--- src/rtl/riscv_dmem_arb_if.sv ---
// Bundle of the two requester ports and the data-memory port seen by riscv_dmem_arb.
// The slave modport is the arbiter's view; the master modport drives requests and memory responses.
interface riscv_dmem_arb_if #(
    parameter int MXLEN = 32
);
    typedef logic [2:0] biu_size_t;

    logic             m0_req_i;
    logic             m0_lock_i;
    logic [MXLEN-1:0] m0_adr_i;
    biu_size_t        m0_size_i;
    logic             m0_we_i;
    logic [MXLEN-1:0] m0_d_i;
    logic             m0_gnt_o;
    logic             m0_ack_o;
    logic [MXLEN-1:0] m0_q_o;
    logic             m0_misaligned_o;
    logic             m0_page_fault_o;

    logic             m1_req_i;
    logic             m1_lock_i;
    logic [MXLEN-1:0] m1_adr_i;
    biu_size_t        m1_size_i;
    logic             m1_we_i;
    logic [MXLEN-1:0] m1_d_i;
    logic             m1_gnt_o;
    logic             m1_ack_o;
    logic [MXLEN-1:0] m1_q_o;
    logic             m1_misaligned_o;
    logic             m1_page_fault_o;

    logic             dmem_req_o;
    logic             dmem_lock_o;
    logic [MXLEN-1:0] dmem_adr_o;
    biu_size_t        dmem_size_o;
    logic             dmem_we_o;
    logic [MXLEN-1:0] dmem_d_o;
    logic             dmem_rdy_i;
    logic [MXLEN-1:0] dmem_q_i;
    logic             dmem_ack_i;
    logic             dmem_misaligned_i;
    logic             dmem_page_fault_i;

    modport slave (
        input  m0_req_i, m0_lock_i, m0_adr_i, m0_size_i, m0_we_i, m0_d_i,
        output m0_gnt_o, m0_ack_o, m0_q_o, m0_misaligned_o, m0_page_fault_o,
        input  m1_req_i, m1_lock_i, m1_adr_i, m1_size_i, m1_we_i, m1_d_i,
        output m1_gnt_o, m1_ack_o, m1_q_o, m1_misaligned_o, m1_page_fault_o,
        output dmem_req_o, dmem_lock_o, dmem_adr_o, dmem_size_o, dmem_we_o, dmem_d_o,
        input  dmem_rdy_i, dmem_q_i, dmem_ack_i, dmem_misaligned_i, dmem_page_fault_i
    );

    modport master (
        output m0_req_i, m0_lock_i, m0_adr_i, m0_size_i, m0_we_i, m0_d_i,
        input  m0_gnt_o, m0_ack_o, m0_q_o, m0_misaligned_o, m0_page_fault_o,
        output m1_req_i, m1_lock_i, m1_adr_i, m1_size_i, m1_we_i, m1_d_i,
        input  m1_gnt_o, m1_ack_o, m1_q_o, m1_misaligned_o, m1_page_fault_o,
        input  dmem_req_o, dmem_lock_o, dmem_adr_o, dmem_size_o, dmem_we_o, dmem_d_o,
        output dmem_rdy_i, dmem_q_i, dmem_ack_i, dmem_misaligned_i, dmem_page_fault_i
    );
endinterface

--- src/rtl/riscv_dmem_arb.sv ---
// Two-port data-memory arbiter: fixed priority to port 0 with starvation relief for port 1,
// locked sequences, in-order ack routing. 0-cycle grant and ack; backpressure via dmem_rdy_i and MAX_PENDING.
module riscv_dmem_arb #(
    parameter int MXLEN        = 32,
    parameter int MAX_PENDING  = 2,
    parameter int STARVE_LIMIT = 4
) (
    input  logic                 clk_i,
    input  logic                 rst_ni,
    riscv_dmem_arb_if.slave      bus
);
    localparam int PW = (MAX_PENDING > 1) ? $clog2(MAX_PENDING) : 1;
    localparam int CW = $clog2(MAX_PENDING + 1);
    localparam int SW = $clog2(STARVE_LIMIT + 1);

    typedef enum logic {ST_ARB, ST_LOCKED} state_e;

    state_e                 state_q, state_d;
    logic                   owner_q, owner_d;
    logic [SW-1:0]          starve_q, starve_d;
    logic [CW-1:0]          cnt_q;
    logic [PW-1:0]          wr_q, rd_q;
    logic [MAX_PENDING-1:0] id_q;

    logic             sel, slot_ok, sel_req, sel_lock, sel_we, accept, pop, empty, head;
    logic [MXLEN-1:0] sel_adr, sel_d;
    logic [2:0]       sel_size;

    function automatic logic [PW-1:0] ptr_inc(input logic [PW-1:0] p);
        return (p == PW'(MAX_PENDING - 1)) ? '0 : p + PW'(1);
    endfunction

    assign empty   = (cnt_q == '0);
    assign head    = id_q[rd_q];
    assign slot_ok = (cnt_q < CW'(MAX_PENDING)) | bus.dmem_ack_i;

    // Inside a locked sequence only the owner may be selected.
    always_comb begin
        sel = 1'b0;
        if (state_q == ST_LOCKED)
            sel = owner_q;
        else
            sel = bus.m1_req_i & (~bus.m0_req_i | (starve_q == SW'(STARVE_LIMIT)));
    end

    assign sel_req  = sel ? bus.m1_req_i  : bus.m0_req_i;
    assign sel_lock = sel ? bus.m1_lock_i : bus.m0_lock_i;
    assign sel_we   = sel ? bus.m1_we_i   : bus.m0_we_i;
    assign sel_adr  = sel ? bus.m1_adr_i  : bus.m0_adr_i;
    assign sel_d    = sel ? bus.m1_d_i    : bus.m0_d_i;
    assign sel_size = sel ? bus.m1_size_i : bus.m0_size_i;

    // Reset gating keeps every output quiet while rst_ni is low, even with live requests.
    assign bus.dmem_req_o  = rst_ni & sel_req & slot_ok;
    assign bus.dmem_lock_o = bus.dmem_req_o & sel_lock;
    assign bus.dmem_we_o   = bus.dmem_req_o & sel_we;
    assign bus.dmem_adr_o  = bus.dmem_req_o ? sel_adr  : '0;
    assign bus.dmem_d_o    = bus.dmem_req_o ? sel_d    : '0;
    assign bus.dmem_size_o = bus.dmem_req_o ? sel_size : '0;

    assign accept       = bus.dmem_req_o & bus.dmem_rdy_i;
    assign bus.m0_gnt_o = accept & ~sel;
    assign bus.m1_gnt_o = accept & sel;

    assign pop = rst_ni & bus.dmem_ack_i & ~empty;

    assign bus.m0_ack_o        = pop & ~head;
    assign bus.m1_ack_o        = pop & head;
    assign bus.m0_q_o          = bus.m0_ack_o ? bus.dmem_q_i : '0;
    assign bus.m1_q_o          = bus.m1_ack_o ? bus.dmem_q_i : '0;
    assign bus.m0_misaligned_o = bus.m0_ack_o & bus.dmem_misaligned_i;
    assign bus.m1_misaligned_o = bus.m1_ack_o & bus.dmem_misaligned_i;
    assign bus.m0_page_fault_o = bus.m0_ack_o & bus.dmem_page_fault_i;
    assign bus.m1_page_fault_o = bus.m1_ack_o & bus.dmem_page_fault_i;

    always_comb begin
        state_d = state_q;
        owner_d = owner_q;
        case (state_q)
            ST_ARB: begin
                if (accept & sel_lock) begin
                    state_d = ST_LOCKED;
                    owner_d = sel;
                end
            end
            ST_LOCKED: begin
                if (~(owner_q ? bus.m1_lock_i : bus.m0_lock_i) & empty)
                    state_d = ST_ARB;
            end
            default: state_d = ST_ARB;
        endcase
    end

    always_comb begin
        starve_d = starve_q;
        if (~bus.m1_req_i | bus.m1_gnt_o)
            starve_d = '0;
        else if (starve_q != SW'(STARVE_LIMIT))
            starve_d = starve_q + SW'(1);
    end

    always_ff @(posedge clk_i or negedge rst_ni) begin
        if (!rst_ni) begin
            state_q  <= ST_ARB;
            owner_q  <= 1'b0;
            starve_q <= '0;
        end else begin
            state_q  <= state_d;
            owner_q  <= owner_d;
            starve_q <= starve_d;
        end
    end

    // Issue-order ID FIFO; slot_ok guarantees a push into a full FIFO only alongside a pop.
    always_ff @(posedge clk_i or negedge rst_ni) begin
        if (!rst_ni) begin
            id_q  <= '0;
            wr_q  <= '0;
            rd_q  <= '0;
            cnt_q <= '0;
        end else begin
            if (accept) begin
                id_q[wr_q] <= sel;
                wr_q       <= ptr_inc(wr_q);
            end
            if (pop)
                rd_q <= ptr_inc(rd_q);
            case ({accept, pop})
                2'b10:   cnt_q <= cnt_q + CW'(1);
                2'b01:   cnt_q <= cnt_q - CW'(1);
                default: cnt_q <= cnt_q;
            endcase
        end
    end
endmodule

--- src/flat_wrapper.sv ---
// flat-port wrapper written by rule: the top's interface ports become plain ports
module riscv_dmem_arb_flat 
#(
    parameter int MXLEN        = 32,
    parameter int MAX_PENDING  = 2,
    parameter int STARVE_LIMIT = 4
)
  (clk_i, rst_ni, bus_m0_req_i, bus_m0_lock_i, bus_m0_adr_i, bus_m0_size_i, bus_m0_we_i, bus_m0_d_i, bus_m0_gnt_o, bus_m0_ack_o, bus_m0_q_o, bus_m0_misaligned_o, bus_m0_page_fault_o, bus_m1_req_i, bus_m1_lock_i, bus_m1_adr_i, bus_m1_size_i, bus_m1_we_i, bus_m1_d_i, bus_m1_gnt_o, bus_m1_ack_o, bus_m1_q_o, bus_m1_misaligned_o, bus_m1_page_fault_o, bus_dmem_req_o, bus_dmem_lock_o, bus_dmem_adr_o, bus_dmem_size_o, bus_dmem_we_o, bus_dmem_d_o, bus_dmem_rdy_i, bus_dmem_q_i, bus_dmem_ack_i, bus_dmem_misaligned_i, bus_dmem_page_fault_i);
  riscv_dmem_arb_if #(.MXLEN(MXLEN)) bus_i ();
  input  logic clk_i;
  input  logic rst_ni;
  input wire logic [$bits(bus_i.m0_req_i)-1:0] bus_m0_req_i;
  input wire logic [$bits(bus_i.m0_lock_i)-1:0] bus_m0_lock_i;
  input wire logic [$bits(bus_i.m0_adr_i)-1:0] bus_m0_adr_i;
  input wire logic [$bits(bus_i.m0_size_i)-1:0] bus_m0_size_i;
  input wire logic [$bits(bus_i.m0_we_i)-1:0] bus_m0_we_i;
  input wire logic [$bits(bus_i.m0_d_i)-1:0] bus_m0_d_i;
  output wire logic [$bits(bus_i.m0_gnt_o)-1:0] bus_m0_gnt_o;
  output wire logic [$bits(bus_i.m0_ack_o)-1:0] bus_m0_ack_o;
  output wire logic [$bits(bus_i.m0_q_o)-1:0] bus_m0_q_o;
  output wire logic [$bits(bus_i.m0_misaligned_o)-1:0] bus_m0_misaligned_o;
  output wire logic [$bits(bus_i.m0_page_fault_o)-1:0] bus_m0_page_fault_o;
  input wire logic [$bits(bus_i.m1_req_i)-1:0] bus_m1_req_i;
  input wire logic [$bits(bus_i.m1_lock_i)-1:0] bus_m1_lock_i;
  input wire logic [$bits(bus_i.m1_adr_i)-1:0] bus_m1_adr_i;
  input wire logic [$bits(bus_i.m1_size_i)-1:0] bus_m1_size_i;
  input wire logic [$bits(bus_i.m1_we_i)-1:0] bus_m1_we_i;
  input wire logic [$bits(bus_i.m1_d_i)-1:0] bus_m1_d_i;
  output wire logic [$bits(bus_i.m1_gnt_o)-1:0] bus_m1_gnt_o;
  output wire logic [$bits(bus_i.m1_ack_o)-1:0] bus_m1_ack_o;
  output wire logic [$bits(bus_i.m1_q_o)-1:0] bus_m1_q_o;
  output wire logic [$bits(bus_i.m1_misaligned_o)-1:0] bus_m1_misaligned_o;
  output wire logic [$bits(bus_i.m1_page_fault_o)-1:0] bus_m1_page_fault_o;
  output wire logic [$bits(bus_i.dmem_req_o)-1:0] bus_dmem_req_o;
  output wire logic [$bits(bus_i.dmem_lock_o)-1:0] bus_dmem_lock_o;
  output wire logic [$bits(bus_i.dmem_adr_o)-1:0] bus_dmem_adr_o;
  output wire logic [$bits(bus_i.dmem_size_o)-1:0] bus_dmem_size_o;
  output wire logic [$bits(bus_i.dmem_we_o)-1:0] bus_dmem_we_o;
  output wire logic [$bits(bus_i.dmem_d_o)-1:0] bus_dmem_d_o;
  input wire logic [$bits(bus_i.dmem_rdy_i)-1:0] bus_dmem_rdy_i;
  input wire logic [$bits(bus_i.dmem_q_i)-1:0] bus_dmem_q_i;
  input wire logic [$bits(bus_i.dmem_ack_i)-1:0] bus_dmem_ack_i;
  input wire logic [$bits(bus_i.dmem_misaligned_i)-1:0] bus_dmem_misaligned_i;
  input wire logic [$bits(bus_i.dmem_page_fault_i)-1:0] bus_dmem_page_fault_i;
  assign bus_i.m0_req_i = bus_m0_req_i;
  assign bus_i.m0_lock_i = bus_m0_lock_i;
  assign bus_i.m0_adr_i = bus_m0_adr_i;
  assign bus_i.m0_size_i = bus_m0_size_i;
  assign bus_i.m0_we_i = bus_m0_we_i;
  assign bus_i.m0_d_i = bus_m0_d_i;
  assign bus_m0_gnt_o = bus_i.m0_gnt_o;
  assign bus_m0_ack_o = bus_i.m0_ack_o;
  assign bus_m0_q_o = bus_i.m0_q_o;
  assign bus_m0_misaligned_o = bus_i.m0_misaligned_o;
  assign bus_m0_page_fault_o = bus_i.m0_page_fault_o;
  assign bus_i.m1_req_i = bus_m1_req_i;
  assign bus_i.m1_lock_i = bus_m1_lock_i;
  assign bus_i.m1_adr_i = bus_m1_adr_i;
  assign bus_i.m1_size_i = bus_m1_size_i;
  assign bus_i.m1_we_i = bus_m1_we_i;
  assign bus_i.m1_d_i = bus_m1_d_i;
  assign bus_m1_gnt_o = bus_i.m1_gnt_o;
  assign bus_m1_ack_o = bus_i.m1_ack_o;
  assign bus_m1_q_o = bus_i.m1_q_o;
  assign bus_m1_misaligned_o = bus_i.m1_misaligned_o;
  assign bus_m1_page_fault_o = bus_i.m1_page_fault_o;
  assign bus_dmem_req_o = bus_i.dmem_req_o;
  assign bus_dmem_lock_o = bus_i.dmem_lock_o;
  assign bus_dmem_adr_o = bus_i.dmem_adr_o;
  assign bus_dmem_size_o = bus_i.dmem_size_o;
  assign bus_dmem_we_o = bus_i.dmem_we_o;
  assign bus_dmem_d_o = bus_i.dmem_d_o;
  assign bus_i.dmem_rdy_i = bus_dmem_rdy_i;
  assign bus_i.dmem_q_i = bus_dmem_q_i;
  assign bus_i.dmem_ack_i = bus_dmem_ack_i;
  assign bus_i.dmem_misaligned_i = bus_dmem_misaligned_i;
  assign bus_i.dmem_page_fault_i = bus_dmem_page_fault_i;
  riscv_dmem_arb #(.MXLEN(MXLEN), .MAX_PENDING(MAX_PENDING), .STARVE_LIMIT(STARVE_LIMIT)) u_core (.clk_i(clk_i), .rst_ni(rst_ni), .bus(bus_i));
endmodule
--- config.mk ---
export PLATFORM = ihp-sg13g2
export DESIGN_NAME = riscv_dmem_arb_flat
export DESIGN_NICKNAME = d
export VERILOG_FILES = /design/src/rtl/riscv_dmem_arb_if.sv /design/src/rtl/riscv_dmem_arb.sv /design/src/flat_wrapper.sv
export SDC_FILE = /design/constraint.sdc
export NUM_CORES = 1
export LEC_CHECK = 0
export ABC_AREA = 1
export BUFFER_PORTS_ARGS = -buffer_cell sg13g2_buf_2
export CAP_MARGIN = 10
export CORE_UTILIZATION = 35
export DETAILED_ROUTE_END_ITERATION = 6
export PLACE_DENSITY = 0.85
export SLEW_MARGIN = 5
export SYNTH_ARGS = -nofsm -noshare
export SYNTH_HDL_FRONTEND = slang
export SYNTH_SLANG_ARGS = --single-unit
--- constraint.sdc ---
create_clock -name clk_i -period 1.05 [get_ports clk_i]
set_clock_uncertainty 0.05 [all_clocks]
set_input_delay 0 -clock clk_i [delete_from_list [all_inputs] [get_ports clk_i]]
set_output_delay 0 -clock clk_i [all_outputs]
set_load 0.01 [all_outputs]
--- ihp-sg13g2_excerpts/config.mk ---
# From ihp-sg13g2/config.mk (excerpt)
# A value set with ?= is a default, which the design's own settings replace.
export DONT_USE_CELLS += \
sg13g2_lgcp_1 \
sg13g2_sighold \
sg13g2_slgcp_1 \
sg13g2_dfrbp_2
export IO_PLACER_V ?= Metal2
export IO_PLACER_H ?= Metal3
export MIN_ROUTING_LAYER    ?= Metal2
export MAX_ROUTING_LAYER    ?= Metal5
--- ihp-sg13g2_excerpts/tech.lef ---
# From ihp-sg13g2/lef/sg13g2_tech.lef (excerpt)
LAYER Metal1
  TYPE ROUTING ;
  DIRECTION HORIZONTAL ;
  PITCH 0.42 ;
  WIDTH 0.16 ;
END Metal1
LAYER Metal2
  TYPE ROUTING ;
  DIRECTION VERTICAL ;
  PITCH 0.48 ;
  WIDTH 0.20 ;
END Metal2
LAYER Metal3
  TYPE ROUTING ;
  DIRECTION HORIZONTAL ;
  PITCH 0.42 ;
  WIDTH 0.20 ;
END Metal3
LAYER Metal4
  TYPE ROUTING ;
  DIRECTION VERTICAL ;
  PITCH 0.48 ;
  WIDTH 0.20 ;
END Metal4
LAYER Metal5
  TYPE ROUTING ;
  DIRECTION HORIZONTAL ;
  PITCH 0.42 ;
  WIDTH 0.20 ;
END Metal5
# From ihp-sg13g2/lef/sg13g2_stdcell.lef (excerpt)
SITE CoreSite
  CLASS CORE ;
  SIZE 0.48 BY 3.78 ;
END CoreSite
--- ihp-sg13g2_excerpts/setRC.tcl ---
# From ihp-sg13g2/setRC.tcl (excerpt)
# kohm/um and pF/um, for estimates until the routed wires are extracted.
set_layer_rc -layer Metal2 -resistance 2.53519E-03 -capacitance 1.69121E-04
set_layer_rc -layer Metal3 -resistance 1.54329E-03 -capacitance 1.82832E-04
set_layer_rc -layer Metal4 -resistance 6.31424E-04 -capacitance 1.66454E-04
set_layer_rc -layer Metal5 -resistance 6.84051E-04 -capacitance 8.57431E-05
set_wire_rc -signal -resistance 2.07259E-03 -capacitance 1.73072E-04
set_wire_rc -clock -resistance 2.48603E-03 -capacitance 1.44812E-04
--- ihp-sg13g2_excerpts/cells.lib ---
/* An excerpt, not the whole library; the values are those that the flow read. It holds, for a
   selection of cell families, the type with the most instances after synthesis of the first run.
   Some cells of the worst setup path after layout of the first run are included. Delay tables are
   given for some arcs of that path. Other cells, attributes and tables are omitted. */
/* ihp-sg13g2/lib/sg13g2_stdcell_typ_1p20V_25C.lib */
library (sg13g2_stdcell_typ_1p20V_25C) {
  delay_model : table_lookup;
  capacitive_load_unit (1,pf);
  leakage_power_unit : "1pW";
  time_unit : "1ns";
  voltage_unit : "1V";
  input_threshold_pct_fall : 50;
  input_threshold_pct_rise : 50;
  nom_temperature : 25;
  nom_voltage : 1.2;
  output_threshold_pct_fall : 50;
  output_threshold_pct_rise : 50;
  slew_lower_threshold_pct_fall : 20;
  slew_lower_threshold_pct_rise : 20;
  slew_upper_threshold_pct_fall : 80;
  slew_upper_threshold_pct_rise : 80;
  operating_conditions (sg13g2_stdcell_typ_1p20V_25C) {
    process : 1;
    temperature : 25;
    voltage : 1.2;
  }
  lu_table_template (TIMING_DELAY_7x7ds1) {
    variable_1 : input_net_transition;
    variable_2 : total_output_net_capacitance;
  }
  cell (sg13g2_a21oi_1) {
    area : 9.072;
    cell_leakage_power : 114.477;
    pin (Y) {
      direction : "output";
      function : "!((A1*A2)+B1)";
    }
    pin (A1) {
      direction : "input";
      capacitance : 0.00301392;
      rise_capacitance : 0.00298592;
      fall_capacitance : 0.00304192;
    }
    pin (A2) {
      direction : "input";
      capacitance : 0.00304949;
      rise_capacitance : 0.00309582;
      fall_capacitance : 0.00300316;
    }
    pin (B1) {
      direction : "input";
      capacitance : 0.00287829;
      rise_capacitance : 0.0029488;
      fall_capacitance : 0.00280779;
    }
  }
  cell (sg13g2_buf_1) {
    area : 7.2576;
    pin (X) {
      direction : "output";
      function : "A";
      timing () {
        related_pin : "A";
        timing_sense : positive_unate;
        timing_type : combinational;
        cell_rise (TIMING_DELAY_7x7ds1) {
          index_1 ("0.0186, 0.0966, 0.174, 0.3294, 0.6408, 1.263, 2.5074");
          index_2 ("0.001, 0.0234, 0.039, 0.0648, 0.108, 0.18, 0.3");
          values ( \
            "0.0497009, 0.115315, 0.158891, 0.230819, 0.350969, 0.551218, 0.884669", \
            "0.0829743, 0.149228, 0.192875, 0.26469, 0.385024, 0.585176, 0.91895", \
            "0.103788, 0.170779, 0.214343, 0.286279, 0.406452, 0.606907, 0.940268", \
            "0.132908, 0.202704, 0.246186, 0.317797, 0.437829, 0.63809, 0.971759", \
            "0.172056, 0.249008, 0.292117, 0.363637, 0.483223, 0.683356, 1.01661", \
            "0.224761, 0.315172, 0.358203, 0.429152, 0.5489, 0.747993, 1.08054", \
            "0.295565, 0.406667, 0.45348, 0.525325, 0.64542, 0.845755, 1.1786" \
          );
        }
      }
    }
    pin (A) {
      direction : "input";
      capacitance : 0.00226339;
      rise_capacitance : 0.00229273;
      fall_capacitance : 0.00223405;
    }
  }
  cell (sg13g2_inv_1) {
    area : 5.4432;
    cell_leakage_power : 63.0032;
    pin (Y) {
      direction : "output";
      function : "!(A)";
    }
    pin (A) {
      direction : "input";
      capacitance : 0.00286745;
      rise_capacitance : 0.0029192;
      fall_capacitance : 0.00281571;
    }
  }
  cell (sg13g2_nand2_1) {
    area : 7.2576;
    cell_leakage_power : 81.2456;
    pin (Y) {
      direction : "output";
      function : "!(A*B)";
    }
    pin (A) {
      direction : "input";
      capacitance : 0.00288593;
      rise_capacitance : 0.00292764;
      fall_capacitance : 0.00284422;
    }
    pin (B) {
      direction : "input";
      capacitance : 0.00297812;
      rise_capacitance : 0.00309603;
      fall_capacitance : 0.0028602;
    }
  }
  cell (sg13g2_nand2_2) {
    area : 10.8864;
    pin (Y) {
      direction : "output";
      function : "!(A*B)";
      timing () {
        related_pin : "B";
        timing_sense : negative_unate;
        timing_type : combinational;
        cell_fall (TIMING_DELAY_7x7ds1) {
          index_1 ("0.0186, 0.0966, 0.174, 0.3294, 0.6408, 1.263, 2.5074");
          index_2 ("0.001, 0.0468, 0.078, 0.1296, 0.216, 0.36, 0.6");
          values ( \
            "0.0335398, 0.133185, 0.199677, 0.309473, 0.493418, 0.799786, 1.31017", \
            "0.0573555, 0.170153, 0.237361, 0.347459, 0.53152, 0.838136, 1.34871", \
            "0.0707263, 0.201703, 0.271956, 0.383336, 0.567648, 0.874229, 1.38559", \
            "0.0874377, 0.253501, 0.332187, 0.450887, 0.638709, 0.946017, 1.45676", \
            "0.109149, 0.33448, 0.431088, 0.567201, 0.771483, 1.08904, 1.60204", \
            "0.141235, 0.454795, 0.580609, 0.752435, 0.993675, 1.34648, 1.8855", \
            "0.190172, 0.620193, 0.797667, 1.02807, 1.33693, 1.76615, 2.37824" \
          );
        }
      }
    }
    pin (A) {
      direction : "input";
      capacitance : 0.00559162;
      rise_capacitance : 0.00568422;
      fall_capacitance : 0.00549903;
    }
    pin (B) {
      direction : "input";
      capacitance : 0.00571313;
      rise_capacitance : 0.00595231;
      fall_capacitance : 0.00547395;
    }
  }
  cell (sg13g2_nor2_1) {
    area : 7.2576;
    cell_leakage_power : 82.9235;
    pin (Y) {
      direction : "output";
      function : "!(A+B)";
    }
    pin (A) {
      direction : "input";
      capacitance : 0.00304068;
      rise_capacitance : 0.00301218;
      fall_capacitance : 0.00306918;
    }
    pin (B) {
      direction : "input";
      capacitance : 0.00291906;
      rise_capacitance : 0.00299277;
      fall_capacitance : 0.00284534;
    }
  }
  cell (sg13g2_o21ai_1) {
    area : 9.072;
    pin (Y) {
      direction : "output";
      function : "!((A1+A2)*B1)";
      timing () {
        related_pin : "A1";
        timing_sense : negative_unate;
        timing_type : combinational;
        cell_rise (TIMING_DELAY_7x7ds1) {
          index_1 ("0.0186, 0.0966, 0.174, 0.3294, 0.6408, 1.263, 2.5074");
          index_2 ("0.001, 0.0234, 0.039, 0.0648, 0.108, 0.18, 0.3");
          values ( \
            "0.0668415, 0.223627, 0.330984, 0.508018, 0.804765, 1.29807, 2.12143", \
            "0.0953483, 0.256032, 0.363672, 0.540956, 0.837477, 1.33134, 2.15476", \
            "0.113884, 0.283765, 0.391799, 0.569293, 0.86581, 1.36012, 2.18272", \
            "0.14018, 0.334521, 0.447091, 0.626565, 0.923634, 1.41808, 2.24234", \
            "0.177062, 0.419033, 0.545726, 0.737104, 1.04045, 1.5361, 2.35958", \
            "0.230108, 0.545586, 0.69841, 0.92049, 1.25197, 1.76604, 2.59242", \
            "0.311662, 0.729801, 0.929623, 1.20332, 1.59581, 2.17108, 3.04503" \
          );
        }
      }
    }
    pin (A1) {
      direction : "input";
      capacitance : 0.00337155;
      rise_capacitance : 0.00346418;
      fall_capacitance : 0.00327892;
    }
    pin (A2) {
      direction : "input";
      capacitance : 0.0033406;
      rise_capacitance : 0.00352754;
      fall_capacitance : 0.00315366;
    }
    pin (B1) {
      direction : "input";
      capacitance : 0.00320963;
      rise_capacitance : 0.00329962;
      fall_capacitance : 0.00311964;
    }
  }
}
[Cells and area after synthesis of the first run, for the excerpt's cell types]
Cells by type
  nand2_1: number 152, area 1103.2 um2
  nor2_1: number 77, area 558.8 um2
  a21oi_1: number 62, area 562.5 um2
  inv_1: number 44, area 239.5 um2
  o21ai_1: number 5, area 45.4 um2
  nand2_2: number 4, area 43.5 um2
  buf_1: number 4, area 29.0 um2
  types not in the excerpt (17): number 73, area 1257.4 um2
  total: number 421, area 3839.3 um2

[Cell delays on the worst setup path of the routed design of the first run]
Loads are pin plus wire capacitance. Wire resistance can move a delay away from a plain table lookup.
Launch
  path type: register to register
  clock arrival at the launching flip-flop: 0.1822 ns
Arcs
  dfrbpq_1: pins CLK to Q, transitions rise to fall, wire delay to the input 0.0000 ns, slew at the input 0.0541 ns, output load 0.0240 pF, arc delay 0.2275 ns
  nor2_1: pins A to Y, transitions fall to rise, wire delay to the input 0.0004 ns, slew at the input 0.0796 ns, output load 0.0108 pF, arc delay 0.1201 ns
  nand2_2: pins B to Y, transitions rise to fall, wire delay to the input 0.0002 ns, slew at the input 0.1072 ns, output load 0.0129 pF, arc delay 0.0890 ns
  nand3_1: pins A to Y, transitions fall to rise, wire delay to the input 0.0002 ns, slew at the input 0.0566 ns, output load 0.0114 pF, arc delay 0.0709 ns
  buf_1: pins A to X, transitions rise to rise, wire delay to the input 0.0001 ns, slew at the input 0.0805 ns, output load 0.0109 pF, arc delay 0.1054 ns
  nand3_1: pins A to Y, transitions rise to fall, wire delay to the input 0.0002 ns, slew at the input 0.0542 ns, output load 0.0110 pF, arc delay 0.1189 ns
  buf_2: pins A to X, transitions fall to fall, wire delay to the input 0.0002 ns, slew at the input 0.1144 ns, output load 0.0163 pF, arc delay 0.1238 ns
  buf_2: pins A to X, transitions fall to fall, wire delay to the input 0.0002 ns, slew at the input 0.0394 ns, output load 0.0115 pF, arc delay 0.0849 ns
  o21ai_1: pins A1 to Y, transitions fall to rise, wire delay to the input 0.0001 ns, slew at the input 0.0305 ns, output load 0.0146 pF, arc delay 0.1666 ns
  nor2_1: pins A to Y, transitions rise to fall, wire delay to the input 0.0001 ns, slew at the input 0.1729 ns, output load 0.0102 pF, arc delay 0.1042 ns
End of the path
  arrival time: 1.3950 ns
  required time: 1.0494 ns
  setup slack: -0.3457 ns

==> results of run 1 <==
==> cell families after synthesis <==
group           count (synthesis)  synth area share
compound gates                 77             0.196
xor+xnor                        4            0.0151
buf+inv                        78             0.158
flops                          11             0.140
simple gates                  251             0.491
==> cell usage after synthesis <==
master,n,area share
a21o_1,1,0.0033
xor2_1,3,0.011
nand2b_1,4,0.0095
nand2_1,152,0.29
nor2_2,3,0.0085
nor3_2,1,0.0043
inv_8,1,0.0047
nand3_1,6,0.014
buf_4,1,0.0038
nand4_1,1,0.0028
nor2_1,77,0.15
nor3_1,1,0.0024
xnor2_1,1,0.0038
buf_1,4,0.0076
a21oi_2,9,0.034
buf_2,21,0.050
inv_1,44,0.062
nand2_2,4,0.011
dfrbpq_1,11,0.14
inv_2,3,0.0057
nor2b_1,2,0.0047
buf_8,4,0.025
o21ai_1,5,0.012
a21oi_1,62,0.15
==> registers in the layout (all words and copies together) (netlist names) <==
signal and flops:
u_core.starve_q 3, u_core.wr_q 1, u_core.owner_q 1, u_core.state_q 1, u_core.cnt_q 2, u_core.rd_q 1
u_core.id_q 2
==> worst register-to-register path, stage by stage (launching register included) <==
cell and delay (ns):
dfrbpq_1 0.23, nor2_1 0.12, nand2_2 0.09, nand3_1 0.07, buf_1 0.11, nand3_1 0.12, buf_2 0.12, buf_2 0.09
o21ai_1 0.17, nor2_1 0.10
==> metrics by stage <==
step	util	TNS [ns]
finish	0.965	-27.60
global route	0.965	-34.06
CTS	0.841	-9.80
detailed placement	0.678	-2.23
global placement	0.678	-0.650
floorplan	-	0
==> report_power, final <==
part | switching [uW] | internal [uW]
logic | 2320 | 2630
registers | 102 | 784
clock network | 114 | 109
==> final timing paths <==
| path | endpoint | slack [ns] | cells past startpoint |
|---|---|---|---|
| min in group asynchronous | u_core.cnt_q[1] | 0.28 | 2 |
| setup / recovery | u_core.starve_q[2] | -0.35 | 9 |
| hold reg to reg | u_core.rd_q | 0.30 | 1 |
| setup reg to reg | u_core.starve_q[2] | -0.35 | 9 |
| max in group asynchronous | u_core.starve_q[0] | 0.52 | 2 |
| hold / removal | u_core.id_q[1] | 0.05 | 3 |
==> layout make-up <==
type / instances / area share
clock buffer: 3 / 0.00425
clock inverter: 1 / 0.000531
inverter: 48 / 0.0297
multi-input combinational: 332 / 0.351
sequential: 11 / 0.0533
timing repair buffer: 443 / 0.562
==> timing repair <==
item	in CTS	in global routing
setup buffers	33	24
resized for setup	215	162
hold endpoints to repair	6	0
endpoints found under the setup margin	149	152
pin swaps	21	24
hold buffers	2	0
==> layer usage <==
layer | up-vias | routed length [um] | GRT usage
Metal1 | 2133 | - | -
Metal2 | 2601 | 15500 | 0.477
Metal3 | 718 | 10300 | 0.196
Metal4 | 19 | 6120 | 0.0175
Metal5 | - | 90 | 0
==> run metrics, run 1 <==
GRT overflow=0; final period utilization=1.33; Fillers=145; max incr delay on CP=0.23 ns; Critical path origin=u_core.state_q; hold path startpoint=bus_dmem_rdy_i; die height=140 um; area of the core=10600 um2; Global Route Usage Sum=0.163; htree depth=1; Post-Syn Area=3840 um2; VDD IR max=6.11 mV; Peak Freq=717 MHz; max-fanout violation count=0; Hold Violations, Final=0; pwr/cell area=591 nW/um2; register area=546 um2; Die Width=140 um; TritonCTS Sinks=11; DIE AREA=19500 um2; Total Nets Final=1017; CP top delay family=simple AND/OR/NAND/NOR gates; Gate Count Post-Synth=421; syn nets=599; maximum clock path buffer count=2; Multi-input gate area=3600 um2; pre-CTS setup slack=-0.0911 ns; status=finished with violations; relative slew slack=0.887; TritonRoute pass-1 iters=5; distinct cell type count after synthesis=24; Synth Register Bits=11; Critical-path top delay cell=dfrbpq_1; placed inst area=7210 um2; Final min period=1.40 ns; crit-path cells=nor2_1 -> nand2_2 -> nand3_1 -> buf_1 -> nand3_1 -> buf_2 -> buf_2 -> o21ai_1 -> nor2_1; share of post-route cells with drive strength above 1=0.765; commonest non-fill, non-tap cell in the layout=buf_2; Clk pin slew, worst setup/hold paths=0.05 ns; Mean Syn Cell Area=9.12 um2; Initial Utilization=0.361; largest net degree at the start of global routing=9; root buf cell=buf_4; vias in the first global route=4401; Final Routed Wirelength=32.1 mm; most frequent cells in the layout=buf_2, nand2_2, nor2_2, a21oi_2, nand2_1; initial antenna violation count=0; Port Buffers=319; Clk Latency, worst-skew pair=0.18 ns; routed vias=5471; critical path peak fanout=3; io pins=320; RSZ-0062 raised after global routing=yes; Detail Route Antenna Nets=0; worst slew pin tran=0.284 ns; DRC errors left=0; TritonCTS clock tree=built; path type of the worst min-delay path=in -> reg; RePlAce Congestion=0.604; post-synthesis sequential area ratio=0.140; Setup CP Type=reg -> reg; placed insts=788; Worst Hold Slack=0.0544 ns; final worst setup slack=-0.346 ns; Crit path buffers/inverters=3; YS warnings=1; R2R Path Start=u_core.state_q; routed len/inst=38.3 um; Slew Viols, Final=0; CTS buffer count=3; crit path DAT=1.40 ns; overall power=6060 uW; Vias per Instance=6.53; Area Overhead vs Synth=167%; max-cap viol count=0; standby leakage power=0.202 uW; global-route wire length before repair=34.8 mm; post-DP HPWL=17.6 mm; crit path launch type=flop; ANT cells=0; WP data required=1.05 ns; final instance area=10300 um2; Placement Rows=27; Final setup viols=152; fin cells=838; failing checks=setup timing; Initial DRC Count=890; Worst setup EP type=flop; tap cells=0
(Power assumes the default switching activity.)
==> run 2: changes to the inputs <==
- BUFFER_PORTS_ARGS: -buffer_cell sg13g2_buf_2 -> default
- CORE_UTILIZATION: 35 -> 40
- DONT_BUFFER_PORTS: default -> 1
- PLACE_DENSITY: 0.85 -> 0.56
==> run 2 against run 1 <==
  * The run still ends with setup timing unresolved
  * Wire length fell by 44%
  * Cell area is 36% lower
  * Sequential share of layout area rose by 3.0 points
  * Combinational power down 32%
  * First-iteration DRC count down 70%
  * Cell count down 38%
  * Critical path type is now reg -> out
  * Critical endpoint is now bus_m1_q_o[2]
  * Clock-buffer cell count unchanged
  * Sequential cell count unchanged
==> run metrics, run 2 (same netlist as run 1, synthesis figures left out) <==
crit path DAT=1.15 ns (-0.25 ns); Metal4 WL=694 um (-89%); Total Nets Final=695 (-32%); DRC errors left=0 (unchanged); Seq pwr share=0.196 (+0.050); Final setup viols=144 (-5.3%); Initial Utilization=0.417 (+0.0558); depth of the most critical reg-to-reg path=11 (+2); DIE AREA=17700 um2 (-9.4%); standby leakage power=0.236 uW (+17%); Hold Path Depth=2 (-1); post-DP HPWL=13.2 mm (-25%); Port Buffers=0 (-100%); Hold Violations, Final=0 (unchanged); global-route wire length before repair=23.3 mm (-33%); worst slew pin tran=0.246 ns (-0.0375 ns); CTS buffer count=3 (unchanged); Int Pwr=2590 uW (-26%); largest net degree at the start of global routing=12 (+3); Area Overhead vs Synth=71.2%; final instance area=6570 um2 (-36%); routed vias=3166 (-42%); DR top layer=Metal4; final period utilization=1.14 (-0.188); RSZ-0062 raised after global routing=yes; Slew Viols, Final=0 (unchanged); vias in the first global route=2958 (-33%); RePlAce Congestion=0.687 (+14%); die height=133 um (-4.8%); Final min period=1.20 ns (-0.197 ns); Logic pwr share=0.757 (-0.060); pre-CTS setup slack=-0.0220 ns (+0.0691 ns); critical path peak fanout=8 (+5); routed len/inst=34.9 um (-8.9%); Setup CP Type=reg -> out; Final Routed Wirelength=18.0 mm (-44%); clock share of power=0.047 (+0.010); final worst setup slack=-0.148 ns (+0.197 ns); register name with the most flops=u_core.starve_q; TritonCTS Sinks=11 (unchanged); R2R Path Start=u_core.starve_q[1]; VDD IR max=7.49 mV (+23%); Vias per Instance=6.14 (-6.0%); placed inst area=4390 um2 (-39%); Placement Rows=25 (-7.4%); WP data required=1.00 ns (-0.05 ns); max-cap viol count=0 (unchanged); GRT overflow=0 (unchanged); placed insts=466 (-41%); max-fanout violation count=0 (unchanged); Peak Freq=835 MHz (+16%); fin cells=516 (-38%); sw frac=0.414 (-0.00430); io pins=320 (unchanged); Clk Latency, worst-skew pair=0.18 ns (about the same); status=finished with violations; Detail Route Antenna Nets=0 (unchanged); hold path startpoint=bus_m0_adr_i[21]; share of post-route cells with drive strength above 1=0.541 (-0.224); Die Width=133 um (-4.8%); pwr/cell area=673 nW/um2 (+14%); max reg flops=3 (unchanged); area of the core=9210 um2 (-13%); relative slew slack=0.902 (+0.0150); commonest non-fill, non-tap cell in the layout=nand2_1; root buf cell=buf_4; TritonRoute pass-1 iters=5 (unchanged); tap cells=0 (unchanged); ANT cells=0 (unchanged); initial antenna violation count=0 (unchanged); Top Registers=u_core.starve_q (3), u_core.cnt_q (2), u_core.id_q (2); Critical path origin=u_core.cnt_q[1]; Global Route Usage Sum=0.120 (-0.0427); crit path launch type=flop; Clk pin slew, worst setup/hold paths=0.04 ns (about the same); P_sw=1830 uW (-28%); failing checks=setup timing; Worst setup EP type=output port; setup TNS=-11.51 ns (+16.09 ns); path type of the worst min-delay path=in -> out; Metal2 Wirelength=9.98 mm (-36%); most frequent cells in the layout=nand2_1, nor2_2, a21oi_2, inv_1, nand2_2; DR WL Metal3=7.32 mm (-29%); TritonCTS clock tree=built; maximum clock path buffer count=2 (unchanged); Initial DRC Count=269 (-70%); htree depth=1 (unchanged)
## run 2: cell count changes in the layout (fill, tap and decap cells not counted), sizes merged
| cell | delta |
|---|---|
| buf | -325 |
| dlygate4sd3 | +3 |
## run 2: power groups by stage
stage / registers [uW] / clock network, uW / logic [uW]
CTS: 851 / 206 / 2880
global route: 881 / 224 / 3540
detailed placement: 852 / 0 / 1900
global placement: 844 / 0 / 1880
floorplan: 844 / 0 / 1230
finish: 867 / 209 / 3350
## run 2: worst paths after layout
kind,end,slack (ns)
max,bus_m1_q_o[2],-0.15
min,bus_dmem_adr_o[21],0.04
max reg2reg,u_core.starve_q[1],-0.06
min reg2reg,u_core.id_q[1],0.26
max in group asynchronous,u_core.cnt_q[0],0.31
min in group asynchronous,u_core.starve_q[2],0.32
## run 2: metrics by stage
step                      total power [uW]  hold WS (ns)   util
final                                 4420        0.0391  0.714
after global routing                  4650        0.0447  0.714
after CTS                             3930        0.0389  0.657
after detailed placement              2750        0.0417  0.476
after global placement                2720        0.0403  0.476
after floorplan                       2070        0.0295      -
## run 2: metal layers
layer	track usage	vias to the layer above
Metal1	-	1490
Metal2	0.322	1550
Metal3	0.175	126
Metal4	0.00133	0
Metal5	0	-
## run 2: repair_timing
item,CTS,global route
endpoints found under the hold margin,17,0
hold buffers,5,0
setup buffers,34,19
gates resized for setup,231,70
pin swaps,53,45
endpoints found under the setup margin,136,153
## run 2: critical path, stage by stage (launching register included)
cell,delay (ns)
dfrbpq_2,0.20
nor2_2,0.04
nor3_2,0.11
inv_2,0.07
buf_2,0.09
nor2_2,0.08
inv_2,0.06
buf_8,0.09
buf_16,0.08
buf_1,0.07
nor2_2,0.08
## run 2: area by class of cell
| type | count | area, um2 |
|---|---|---|
| multi-input combinational | 332 | 3430 |
| fill | 441 | 2640 |
| timing repair buffer | 121 | 2260 |
| sequential | 11 | 548 |
| inverter | 48 | 285 |
| clock buffer | 3 | 43.5 |
| clock inverter | 1 | 5.44 |
